<file path="src/rtl/mul_acc_seq_pkg.sv">
// Shared constants and FSM state type for the sequential multiply-accumulate block.
package mul_acc_seq_pkg;

    localparam int unsigned PROD_W = 8;
    localparam int unsigned LEN_W  = 4;

    // One-hot encoding so the status outputs decode from a single state bit.
    typedef enum logic [2:0] {
        IDLE = 3'b001,
        ACC  = 3'b010,
        DONE = 3'b100
    } state_t;

endpackage : mul_acc_seq_pkg

</file>
<file path="src/rtl/mul_acc_seq_sat_add.sv">
// Signed ACC_W + PROD_W adder that clamps to the ACC_W two's-complement range.
module sat_add
    import mul_acc_seq_pkg::*;
#(
    parameter int unsigned ACC_W = 10
) (
    input  logic [ACC_W-1:0]  a,
    input  logic [PROD_W-1:0] b,
    output logic [ACC_W-1:0]  y,
    output logic              sat
);

    localparam int unsigned EXT_W = ACC_W + 1;
    localparam logic [ACC_W-1:0] SAT_MAX = {1'b0, {(ACC_W-1){1'b1}}};
    localparam logic [ACC_W-1:0] SAT_MIN = {1'b1, {(ACC_W-1){1'b0}}};

    logic [EXT_W-1:0] a_ext;
    logic [EXT_W-1:0] b_ext;
    logic [EXT_W-1:0] sum_ext;

    assign a_ext   = {a[ACC_W-1], a};
    assign b_ext   = {{(EXT_W-PROD_W){b[PROD_W-1]}}, b};
    assign sum_ext = a_ext + b_ext;

    // The extra bit disagreeing with the ACC_W sign bit means the sum left the range.
    always_comb begin
        sat = sum_ext[EXT_W-1] ^ sum_ext[EXT_W-2];
        y   = sum_ext[ACC_W-1:0];
        if (sat) begin
            y = sum_ext[EXT_W-1] ? SAT_MIN : SAT_MAX;
        end
    end

endmodule : sat_add

</file>
<file path="src/rtl/mul_acc_seq.sv">
// Sequential accumulator of signed products with saturation and a result handshake.
module mul_acc_seq
    import mul_acc_seq_pkg::*;
#(
    parameter int unsigned ACC_W = 10
) (
    input  logic              clk,
    input  logic              rst,
    input  logic              start,
    input  logic [LEN_W-1:0]  len,
    input  logic              in_valid,
    input  logic [PROD_W-1:0] prod,
    output logic              in_ready,
    input  logic              out_ready,
    output logic              out_valid,
    output logic [ACC_W-1:0]  acc_out,
    output logic              ovf,
    output logic              busy
);

    state_t             state;
    state_t             state_nxt;
    logic [ACC_W-1:0]   acc_q;
    logic [ACC_W-1:0]   acc_nxt;
    logic               ovf_q;
    logic               ovf_nxt;
    logic [LEN_W-1:0]   rem_q;
    logic [LEN_W-1:0]   rem_nxt;
    logic [ACC_W-1:0]   sum_sat;
    logic               sum_clamped;

    sat_add #(
        .ACC_W (ACC_W)
    ) u_sat_add (
        .a   (acc_q),
        .b   (prod),
        .y   (sum_sat),
        .sat (sum_clamped)
    );

    // Next-state, datapath updates and status outputs decoded from the current state.
    always_comb begin
        state_nxt = state;
        acc_nxt   = acc_q;
        ovf_nxt   = ovf_q;
        rem_nxt   = rem_q;
        in_ready  = 1'b0;
        out_valid = 1'b0;
        busy      = 1'b0;
        unique case (state)
            IDLE: begin
                if (start) begin
                    acc_nxt   = '0;
                    ovf_nxt   = 1'b0;
                    rem_nxt   = len;
                    state_nxt = (len == '0) ? DONE : ACC;
                end
            end
            ACC: begin
                in_ready = 1'b1;
                busy     = 1'b1;
                if (in_valid) begin
                    acc_nxt = sum_sat;
                    ovf_nxt = ovf_q | sum_clamped;
                    rem_nxt = rem_q - LEN_W'(1);
                    if (rem_q == LEN_W'(1)) begin
                        state_nxt = DONE;
                    end
                end
            end
            DONE: begin
                out_valid = 1'b1;
                busy      = 1'b1;
                if (out_ready) begin
                    state_nxt = IDLE;
                end
            end
            default: begin
                state_nxt = IDLE;
            end
        endcase
    end

    // State and datapath registers; synchronous reset wins over every other input.
    always_ff @(posedge clk) begin
        if (rst) begin
            state <= IDLE;
            acc_q <= '0;
            ovf_q <= 1'b0;
            rem_q <= '0;
        end else begin
            state <= state_nxt;
            acc_q <= acc_nxt;
            ovf_q <= ovf_nxt;
            rem_q <= rem_nxt;
        end
    end

    assign acc_out = acc_q;
    assign ovf     = ovf_q;

endmodule : mul_acc_seq

</file>
<file path="config.mk">
export PLATFORM = asap7
export DESIGN_NAME = mul_acc_seq
export DESIGN_NICKNAME = d
export VERILOG_FILES = /design/src/rtl/mul_acc_seq_pkg.sv /design/src/rtl/mul_acc_seq_sat_add.sv /design/src/rtl/mul_acc_seq.sv
export SDC_FILE = /design/constraint.sdc
export NUM_CORES = 1
export LEC_CHECK = 0
export BUFFER_PORTS_ARGS = -buffer_cell BUFx2_ASAP7_75t_R
export CORE_MARGIN = 1
export CORE_UTILIZATION = 50
export CORNER = TC
export CTS_CLUSTER_SIZE = 12
export DETAILED_ROUTE_END_ITERATION = 12
export HOLD_SLACK_MARGIN = 5.0
export PLACE_DENSITY = 0.82
export SYNTH_ARGS = -nofsm -noshare
export SYNTH_HDL_FRONTEND = slang
export SYNTH_SLANG_ARGS = --single-unit
</file>
<file path="constraint.sdc">
# times in ps, capacitances in fF
create_clock -name clk -period 450 [get_ports clk]
set_input_delay 45 -clock clk [delete_from_list [all_inputs] [get_ports clk]]
set_output_delay 45 -clock clk [all_outputs]
set_load 2 [all_outputs]
</file>
---- Word-level counts from Yosys, hierarchy flattened ----
Index checks and enable logic that the tools add are counted.
storage, ports and cells
  bits in registers ....................... 18
  input port bits ......................... 17
  output and inout bits ................... 14
  word-level logic and storage cells ...... 41
operators by class
  add/subtract/negate cells ............... 2
  equal/unequal tests ..................... 8
  muxes and demuxes ....................... 20
  bitwise gates (word level) .............. 2
  reductions and logical operators ........ 5
operators by type and width
  kind                                                                    count
  10-bit two-way mux                                                      4
  10-bit case mux with 2 select lines                                     1
  3-bit two-way mux                                                       5
  10-bit by 8-bit adder with 11-bit output                                1
  3-bit case mux with 3 select lines                                      1
  4-bit two-way mux                                                       2
  2-bit inequality test (second input constant)                           4
  4-bit case mux with 2 select lines                                      1
  1-bit two-way mux                                                       5
  4-bit by 1-bit equality test with 1-bit output (second input constant)  1
  4-bit logical NOT                                                       1
  4-bit AND reduction                                                     1
  4-bit by 1-bit subtractor with 4-bit output (second input constant)     1
  3-bit by 1-bit equality test with 1-bit output (second input constant)  1
  3-bit by 2-bit equality test with 1-bit output (second input constant)  1
  3-bit equality test (second input constant)                             1
  3-bit AND reduction                                                     1
  1-bit case mux with 2 select lines                                      1
  2-bit nonzero test                                                      1
  2-bit OR reduction                                                      1
  1-bit bitwise OR                                                        1
  1-bit bitwise XOR                                                       1

---- Logic depth before layout (Yosys ltp) ----
Gate-level depths: netlist of run 1.
  word-level depth ........................ 5
  depth in mapped cells ................... 12
  mapped depth without buffers ............ 11

---- Cells and area by module ----
A second synthesis of run 1 with hierarchy kept.
unflattened totals
  cells, all modules ...................... 194
  area total of the unflattened synthesis .. 23.401 um2
modules (own cells, without submodules)
  module       instances  cells each  area each (um2)  sequential area each (um2)
  mul_acc_seq  1          110         13.457           5.249
  sat_add      1          84          9.944            0.000

---- Least setup slack after synthesis of run 1 ----
Ideal clock, no wire load.
  kind .................................... reg-to-reg
  from .................................... register acc_q[0], in the netlist acc_out[0]
  to ...................................... register acc_q[7], in the netlist acc_out[7]
  data arrival time ....................... 442.8 ps
  required time ........................... 429.7 ps
  path slack .............................. -13.0 ps
  cell stages (with the launch flop) ...... 12
  path buffers ............................ 1
  clock period less this slack ............ 463.0 ps
  cell sequence ........................... DFFHQNx1 > OA222x2 > OR3x1 > OR4x1 > AND2x2 > AOI211x1 > FAx1 > OR2x2 > BUFx2 > OR2x2 > OAI21x1 > AO221x2
between the ends
  cells in the longest elaborated chain, start to end .. 5
ends and longest elaborated chain
  item                                                            line                                                  RTL
  from (decl)                                                     mul_acc_seq.sv:23                                     logic [ACC_W-1:0] acc_q;
  from (signal assigned)                                          mul_acc_seq.sv:93                                     acc_q <= acc_nxt;
  10-bit by 8-bit adder with 11-bit output (*)                    mul_acc_seq_sat_add.sv:23                             assign sum_ext = a_ext + b_ext;
  10-bit two-way mux / 1-bit bitwise XOR (equally long branches)  mul_acc_seq_sat_add.sv:30, mul_acc_seq_sat_add.sv:27
  10-bit two-way mux (*)                                          mul_acc_seq_sat_add.sv:29                             if (sat) begin
  10-bit two-way mux (*)                                          mul_acc_seq.sv:62                                     if (in_valid) begin
  10-bit case mux with 2 select lines (*)                         mul_acc_seq.sv:50                                     unique case (state)
Mark *: on every way between the ends. The rest lies on a longest branch, timed or not. The select of a mux whose other input is x is not followed.
A chain may end at the register's enable or synchronous reset.

---- Worst setup path after layout of run 1 ----
  from .................................... register acc_q[5], in the netlist acc_out[5]
  to ...................................... register acc_q[7], in the netlist acc_out[7]
Same word-level chain as after synthesis.

==> flow_metrics.py, run 1 <==
metrics = {
    "run_status": {
        "outcome": "finished, final reports clean",
    },
    "critical_path": {
        "cp-start-kind": "register",
        "crit_type": "reg2reg",
        "cp.arrival_ps": 475,
        "worstPathCellList": "XOR2x2 -> OR2x2 -> OA21x2 -> AND4x1 -> AOI211x1 -> FAx1 -> BUFx3 -> NAND2x1 -> AND3x1 -> AND3x1 -> AO221x2",
        "cp.required_ps": 486,
        "cp_max_fo": 5,
        "crit_slowest_cell": "FAx1",
        "critPathMostFrequentCell": "AND3x1",
        "cp_slowest_stage_delay_ps": 77,
        "cp-end-kind": "register",
    },
    "timing": {
        "skew_ps": 4.66,
        "hold_viol": 0,
        "setup_viol": 0,
        "rsz0062_at_grt": "yes",
        "fmax_mhz": 2280,
        "maxSlewViolCount": 0,
        "period_needed_ps": 439,
        "timing.hold.ws_ps": 28.6,
        "worst_pin_slew_ps": 155,
        "slew_headroom": 0.516,
        "timing.final.crit_share": 0.976,
    },
    "synthesis": {
        "synthSimpleGateAreaFrac": 0.269,
        "synth_adder_area_share": 0.0515,
        "ys_ff_latch": 18,
        "synth_cell_type_count": 35,
        "synth_compound_area_frac": 0.269,
        "synth_ff_type": "DFFHQNx1",
        "synth_nets": 216,
        "synth_warnings": 1,
        "ys_seq_area_frac": 0.226,
        "syn-cell-area_um2": 23.2,
        "synth_cells": 197,
        "synthXorXnorAreaFrac": 0.0898,
        "synthArstFlopShare": 0,
        "syn_avg_cell_area_um2": 0.118,
        "synth_comb_area_leader": "simple AND/OR/NAND/NOR gates",
    },
    "clocking": {
        "insertion_delay_ps": 47,
        "clock-sinks": 18,
        "ctsHoldBuffers": 0,
        "cts-root-buf": "BUFx2",
        "htreeDepth": 1,
        "clk_path_buf_depth": 2,
        "path_clk_slew_ps": 30,
        "cts_made_buffers": 3,
        "cts_tree": "done",
    },
    "drt": {
        "dr.pass1.iters": 3,
        "drt_iter0_drc": 53,
        "routed_wl_um": 432,
        "drc_errors": 0,
        "vias": 1793,
        "antenna_left": 0,
        "routed_via_density": 6.29,
        "wl_per_cell_um": 1.52,
    },
    "placement": {
        "gp_congestion": 0.497,
        "dpl-instance-area_um2": 26.9,
        "dp_hpwl_um": 340,
        "port_buffers": 30,
    },
    "finish": {
        "drive_gt1_frac": 0.464,
        "antennaDiodeCount": 0,
        "synthToLayoutAreaGrowth_pct": 19.0,
        "final_common_cell": "BUFx2",
        "nets": 257,
        "design_area_um2": 27.6,
        "final_cell_mix": "BUFx2 (33), INVx1 (21), DFFHQNx1 (18)",
    },
    "floorplanning": {
        "die_area_um2": 77.7,
        "core_um2": 43.7,
        "initial_core_util": 0.531,
        "core.rowCount": 24,
        "dieWidth_um": 8.82,
        "pin_count": 31,
        "die_h_um": 8.82,
    },
    "power_and_ir_drop": {
        "fin_total_pwr_uw": 207,
        "pwr_density_cell_mw_per_mm2": 7500,
        "power_leakage_uw": 0.0263,
        "peakVddDrop_uv": 1960,
    },
    "grt": {
        "grt_pass1_vias": 1713,
        "grt_pass1_wl_um": 727,
        "grt_use_total": 0.0711,
        "grt_max_degree": 18,
        "grt_overflow": 0,
    },
    "worst_hold_path": {
        "hold_path.class": "in2reg",
    },
    "run": {
        "cap_viol_max_count": 0,
    },
}
cell families (layout without fill, tap and decap cells):
logic type | Yosys count | in the layout
and+or+nand+nor | 69 | 69
AOI/OAI and AO/OA | 54 | 54
buffers and inverters | 35 | 75
DFF | 18 | 18
xor gates and xnor gates | 13 | 13
adders and majority gates | 8 | 8
metrics by stage:
stage                     instances   util  setup TNS (ps)  setup WS [ps]
after CTS                       282  0.625               0           5.38
after detailed placement        277  0.615           -90.5          -19.9
final                           285  0.632               0           11.0
after global placement          277  0.615           -55.0          -12.6
after global routing            285  0.632           -11.4          -5.21
after floorplan                 197      -           -12.9          -7.98
cells in the mapped netlist (7+ instances only):
master / number / area [um2]
INVx1: 22 / 0.962
DFFHQNx1: 18 / 5.25
AO21x1: 14 / 1.22
OR3x1: 14 / 1.22
NOR2x1: 13 / 1.14
OA21x2: 12 / 1.22
AND2x2: 11 / 0.962
AND3x1: 9 / 0.787
OAI21x1: 9 / 1.05
NAND2x1: 7 / 0.612
XNOR2x2: 7 / 1.12
worst max-delay path: cells and delay by family (launching register included):
| kind | cells | cell delay (ps) |
|---|---|---|
| AO/OA/AOI/OAI | 3 | 69 |
| XOR/XNOR | 1 | 44 |
| adder cells (fa/ha/maj) | 1 | 77 |
| buffers and inverters | 1 | 28 |
| flip-flops | 1 | 75 |
| AND/OR/NAND/NOR | 5 | 135 |
routing by layer:
metal  routed length, um  global-route usage  part of all wire  vias up
M1                     -                   -                 -      756
M7                     0                   0                 0        -
M4                    42              0.0234             0.097       21
M2                   168               0.164              0.39      906
M5                    23              0.0262             0.053        0
M6                     0                   0                 0        0
M3                   198               0.133              0.46      110
worst paths after layout:
check              from          to  slack, ps  cells after the start
min                 rst  acc_out[5]         29                      2
max reg2reg  acc_out[5]  acc_out[7]         11                     11
min reg2reg         ovf         ovf         59                      1
max          acc_out[5]  acc_out[7]         11                     11
power breakdown:
part           internal [uW]  switching [uW]
Clock                   10.9            15.3
Combinational           52.9            55.2
Sequential              61.6            11.1
Total                    125            81.6
state kept, by name, indices dropped and copies added, names as in the netlist:
signal / flops
acc_out: 10
ovf: 1
rem_q: 4
state: 3
repair_timing:
action | in CTS | in global routing
pin swaps | 1 | 1
endpoints found under the hold margin | 0 | 0
resized for setup | 0 | 2
setup endpoints to repair | 6 | 6
setup buffers | 1 | 3
area by class of cell:
class / instances / area, um2
Timing Repair Buffer: 45 / 3.50
Multi-Input combinational cell: 144 / 15.9
Inverter: 26 / 1.28
Tap cell: 48 / 1.40
Sequential cell: 18 / 5.25
Fill cell: 259 / 16.1
Clock buffer: 4 / 0.335
No activity file was read; power rests on OpenSTA's default activity.
==> inputs of run 2 (changes only) <==
SYNTH_HIERARCHICAL = 1   (was unset)
SYNTH_MINIMUM_KEEP_SIZE = 0   (was unset)
==> run 2 against run 1 <==
  * Via count is 2.5% higher
  * Maximum frequency up 0.45%
  * Cell count decreased by 2.8%
  * Clock skew is 0.72 ps lower
  * Total power is 33% lower
  * Synthesized cell count fell by 1.5%
  * Setup slack improved by 2.0 ps
  * Clock power fell by 20%
  * Design area fell by 1.3%
  * Sequential share of layout area increased by 0.24 points
  * Critical endpoint unchanged
==> flow_metrics.py, run 2 <==
metrics = {
    "floorplanning": {
        "core.rowCount": 25,
        "pin_count": 31,
        "core_um2": 45.9,
        "die_h_um": 8.84,
        "die_area_um2": 78.2,
        "initial_core_util": 0.510,
        "dieWidth_um": 8.84,
    },
    "drt": {
        "routed_wl_um": 424,
        "drc_errors": 0,
        "wl_per_cell_um": 1.53,
        "routed_via_density": 6.63,
        "dr.pass1.iters": 2,
        "antenna_left": 0,
        "vias": 1837,
        "drt_iter0_drc": 40,
    },
    "timing": {
        "timing.hold.ws_ps": 17.4,
        "setup_viol": 0,
        "slew_headroom": 0.679,
        "hold_viol": 0,
        "period_needed_ps": 437,
        "timing.final.crit_share": 0.971,
        "maxSlewViolCount": 0,
        "skew_ps": 3.94,
        "finalSetupTns_ps": 0,
        "fmax_mhz": 2290,
        "rsz0062_at_grt": "no",
        "worst_pin_slew_ps": 103,
    },
    "placement": {
        "gp_congestion": 0.527,
        "dp_hpwl_um": 332,
        "dpl-instance-area_um2": 27.1,
        "port_buffers": 30,
    },
    "critical_path": {
        "cp.arrival_ps": 474,
        "cp_num_buf_inv": 2,
        "cp_max_fo": 8,
        "cp-end-kind": "register",
        "cp.required_ps": 487,
        "crit_slowest_cell": "DFFHQNx1",
        "cp-start-kind": "register",
        "cp_top_family": "simple AND/OR/NAND/NOR gates",
        "cp_slowest_stage_delay_ps": 57,
        "crit_type": "reg2reg",
        "worstPathCellList": "INVx2 -> XOR2x1 -> AND2x4 -> AND5x2 -> OA31x2 -> OR3x1 -> FAx1 -> BUFx3 -> AND2x2 -> OAI21x1 -> AND5x2 -> AO32x1 -> AND2x2",
    },
    "power_and_ir_drop": {
        "peakVddDrop_uv": 1480,
        "pwr_density_cell_mw_per_mm2": 5090,
        "power_leakage_uw": 0.0252,
    },
    "synthesis": {
        "syn-cell-area_um2": 23.4,
        "ys_seq_area_frac": 0.224,
        "yosysMostFrequentCell": "INVx1",
        "synth_cells": 194,
        "syn_avg_cell_area_um2": 0.121,
        "synth_warnings": 33,
        "yosys-top-cells-area": "DFFHQNx1 (22%), AND2x2 (8.6%), OA21x2 (6.5%), AO32x1 (5.5%), XOR2x2 (5.5%)",
        "synth_common_cells": "INVx1 (26), AND2x2 (23), DFFHQNx1 (18)",
        "yosysTopAreaCell": "DFFHQNx1",
        "synthArstFlopShare": 0,
        "synth_ff_type": "DFFHQNx1",
        "synth_cell_type_count": 36,
        "ys_ff_latch": 18,
        "synth.top_cell.area_share": 0.224,
        "synth_nets": 213,
    },
    "grt": {
        "use_m2": 0.162,
        "top_usage_layer": "M2",
        "grt_use_total": 0.0697,
        "grt_overflow": 0,
        "use_m4": 0.0229,
        "grt_pass1_wl_um": 717,
        "grt_max_degree": 17,
        "grt_pass1_vias": 1694,
        "m3_usage": 0.133,
    },
    "clocking": {
        "cts_setup_buffers": 0,
        "htreeDepth": 1,
        "cts_made_buffers": 3,
        "cts-root-buf": "BUFx2",
        "path_clk_slew_ps": 31,
        "insertion_delay_ps": 45,
        "clk_path_buf_depth": 2,
        "clock-sinks": 18,
        "cts_tree": "done",
        "cts_resized": 0,
        "ctsHoldBuffers": 0,
    },
    "run": {
        "cap_viol_max_count": 0,
    },
    "finish": {
        "drive_gt1_frac": 0.511,
        "nets": 248,
        "fillers": 264,
        "antennaDiodeCount": 0,
        "synthToLayoutAreaGrowth_pct": 16.6,
        "final_cell_mix": "BUFx2 (33), INVx1 (24), AND2x2 (23)",
        "largest_reg_flops": 10,
        "design_area_um2": 27.3,
        "final_common_cell": "BUFx2",
    },
    "worst_hold_path": {
        "hold_path.class": "in2reg",
    },
    "run_status": {
        "outcome": "finished, final reports clean",
    },
}
==> run 2: final cells by class <==
class                      count  area (um2)  share of cell area
tap                           50        1.46              0.0534
timing repair buffer          38        2.89               0.106
multi-input combinational    140        16.1               0.591
sequential                    18        5.25               0.192
clock buffer                   3       0.219             0.00802
inverter                      28        1.36              0.0497
==> run 2: path summary, 6_finish.rpt <==
check	from	end	slack, ps	depth (start not counted)
max	acc_out[5]	acc_out[7]	13	13
min	rst	state[2]	17	2
max reg2reg	acc_out[5]	acc_out[7]	13	13
min reg2reg	rem_q[1]	rem_q[1]	75	2
==> run 2: power breakdown <==
part / total (uW) / leakage (uW) / switching, uW / internal, uW
clock: 21.0 / 0.000205 / 14.1 / 6.98
sequential: 58.7 / 0.00398 / 4.48 / 54.3
combinational: 59.0 / 0.0210 / 29.9 / 29.1
total: 139 / 0.0252 / 48.5 / 90.3
==> run 2: cells by family (layout without fill, tap and decap cells) <==
group	Yosys count	in the layout	share of synthesized area
AO/OA/AOI/OAI	57	57	0.287
XOR/XNOR	14	14	0.0972
adder cells (fa/ha/maj)	6	6	0.0399
AND/OR/NAND/NOR	63	63	0.262
flip-flops	18	18	0.224
buffers and inverters	36	69	0.0897
==> run 2: metrics by stage <==
step	std cells	power, uW	setup slack (ps)	utilization
final	277	139	13.0	0.594
after global routing	277	144	2.36	0.594
after CTS	277	139	14.6	0.594
after detailed placement	274	119	11.7	0.589
after global placement	274	119	16.1	0.589
after floorplan	194	111	5.38	-
==> run 2: routing by layer <==
layer	wire length [um]	vias up
M7	0	-
M6	0	0
M5	18	0
M4	34	24
M3	200	83
M2	170	989
M1	-	741
==> inputs of run 3 (changes only) <==
CELL_PAD_IN_SITES_DETAIL_PLACEMENT = 1   (was unset)
CELL_PAD_IN_SITES_GLOBAL_PLACEMENT = 1   (was unset)
CORE_UTILIZATION = 40   (was 50)
PLACE_DENSITY = 0.84   (was 0.82)
==> run 3 against run 2 <==
  * Maximum frequency barely moved
  * Via count rose by 1.7%
  * Non-clock buffer count rose by 11
  * Sequential cell count did not move
  * Utilization fell by 9.5 points
  * Setup slack barely moved
  * Design area rose by 5.3%
  * First-iteration DRC count fell by 28%
==> flow_metrics.py, run 3 (synthesis results as in run 2) <==
metrics = {
    "timing": {
        "rsz0062_at_grt": "yes",
        "hold_viol": 0,
        "layout_setup_ws_ps": 13.0,
        "worst_pin_slew_ps": 104,
        "timing.final.crit_share": 0.971,
        "period_needed_ps": 437,
        "finalSetupTns_ps": 0,
        "maxSlewViolCount": 0,
        "skew_ps": 3.37,
        "slew_headroom": 0.676,
        "fmax_mhz": 2290,
        "setup_viol": 0,
    },
    "floorplanning": {
        "core_um2": 57.6,
        "initial_core_util": 0.407,
        "pin_count": 31,
        "die_h_um": 9.65,
        "core.rowCount": 28,
        "dieWidth_um": 9.65,
        "die_area_um2": 93.1,
    },
    "critical_path": {
        "cp-start-kind": "register",
        "ff2ff_path_depth": 13,
        "cp_max_fo": 8,
        "cp.arrival_ps": 476,
        "crit-reg2reg-launch": "acc_out[5]",
        "crit_path_end": "acc_out[7]",
        "timing.rr.end": "acc_out[7]",
        "r2r_setup_slack_ps": 13,
        "cp.required_ps": 489,
        "crit_start": "acc_out[5]",
        "cp-end-kind": "register",
        "crit_type": "reg2reg",
    },
    "finish": {
        "antennaDiodeCount": 0,
        "final_cell_mix": "BUFx2 (33), AND2x2 (22), INVx1 (21)",
        "final_common_cell": "BUFx2",
        "synthToLayoutAreaGrowth_pct": 22.7,
        "fillers": 414,
        "drive_gt1_frac": 0.548,
        "largest_reg_flops": 10,
        "nets": 259,
    },
    "power_and_ir_drop": {
        "fin_total_pwr_uw": 148,
        "pwr_density_cell_mw_per_mm2": 5160,
        "power_leakage_uw": 0.0274,
        "peakVddDrop_uv": 1640,
    },
    "grt": {
        "grt_use_total": 0.0679,
        "grt_overflow": 0,
        "grt_max_degree": 17,
        "grt_pass1_vias": 1885,
        "grt_pass1_wl_um": 803,
    },
    "drt": {
        "drt_iter0_drc": 29,
        "dr.pass1.iters": 3,
        "routed_via_density": 6.33,
        "drc_errors": 0,
        "routed_wl_um": 490,
        "vias": 1868,
        "antenna_left": 0,
        "wl_per_cell_um": 1.66,
    },
    "placement": {
        "place_ws_ps": 4.97,
        "dp_hpwl_um": 377,
        "port_buffers": 30,
        "gp_congestion": 0.550,
    },
    "clocking": {
        "clock-sinks": 18,
        "cts-root-buf": "BUFx2",
        "clk_path_buf_depth": 2,
        "cts_tree": "done",
        "cts_made_buffers": 3,
        "path_clk_slew_ps": 35,
        "htreeDepth": 1,
        "insertion_delay_ps": 47,
    },
    "worst_hold_path": {
        "hold_path.class": "in2reg",
        "hp-start": "rst",
    },
    "run_status": {
        "outcome": "finished, final reports clean",
    },
    "run": {
        "cap_viol_max_count": 0,
    },
}
-- run 3: cell types whose count changed in the layout (fill, tap and decap cells not counted), sizes merged --
cell	before	now
BUF	41	53
-- run 3: repair_timing --
action / CTS / global route
setup buffers: 0 / 7
resized for setup: 0 / 5
endpoints found under the setup margin: 0 / 2
hold buffers: 0 / 0
-- run 3: how the worst min path moves through the flow --
stage                     slack (ps)  cells after the start       end
final                             14                      2  state[2]
after global routing              13                      2  state[2]
after CTS                         14                      2  state[2]
after detailed placement          70                      2  state[2]
after global placement            69                      2  state[2]
after floorplan                   43                      1  state[2]
-- run 3: report_power, final --
group	switching, uW	internal (uW)
sequential	4.52	54.2
combinational	30.8	31.2
clock	16.4	10.9
-- run 3: cell type report --
cell class / instances / area [um2] / area share
clock buffers: 4 / 0.335 / 0.0117
repair buffers: 49 / 3.94 / 0.137
flip-flops and latches: 18 / 5.25 / 0.183
multi-input cells: 140 / 16.2 / 0.563
well taps: 56 / 1.63 / 0.0569
inverters: 28 / 1.40 / 0.0487
-- run 3: per-stage QoR --
step	hold slack, ps	util	cells	instance area, um2
finish	14.1	0.499	295	28.7
global route	13.3	0.499	295	28.7
CTS	13.6	0.486	288	28.0
detailed placement	69.7	0.480	284	27.6
global placement	69.2	0.480	284	27.6
floorplan	43.1	-	194	23.5
-- run 3: critical path, stage by stage, from the launching register on --
cell and delay [ps]:
DFFHQNx1 58, INVx2 17, XOR2x1 28, AND2x4 24, AND5x2 42, OA31x2 29
OR3x1 21, FAx1 48, BUFx8 37, AND2x4 23, OAI21x1 13, AND5x2 41
AO32x1 24, AND2x2 21
-- run 3: layer usage --
metal	global-route usage	wire length, um	vias up
M5	0.0180	18	0
M6	0	0	0
M3	0.149	259	90
M2	0.140	187	986
M1	-	-	765
M7	0	0	-
M4	0.0190	25	27
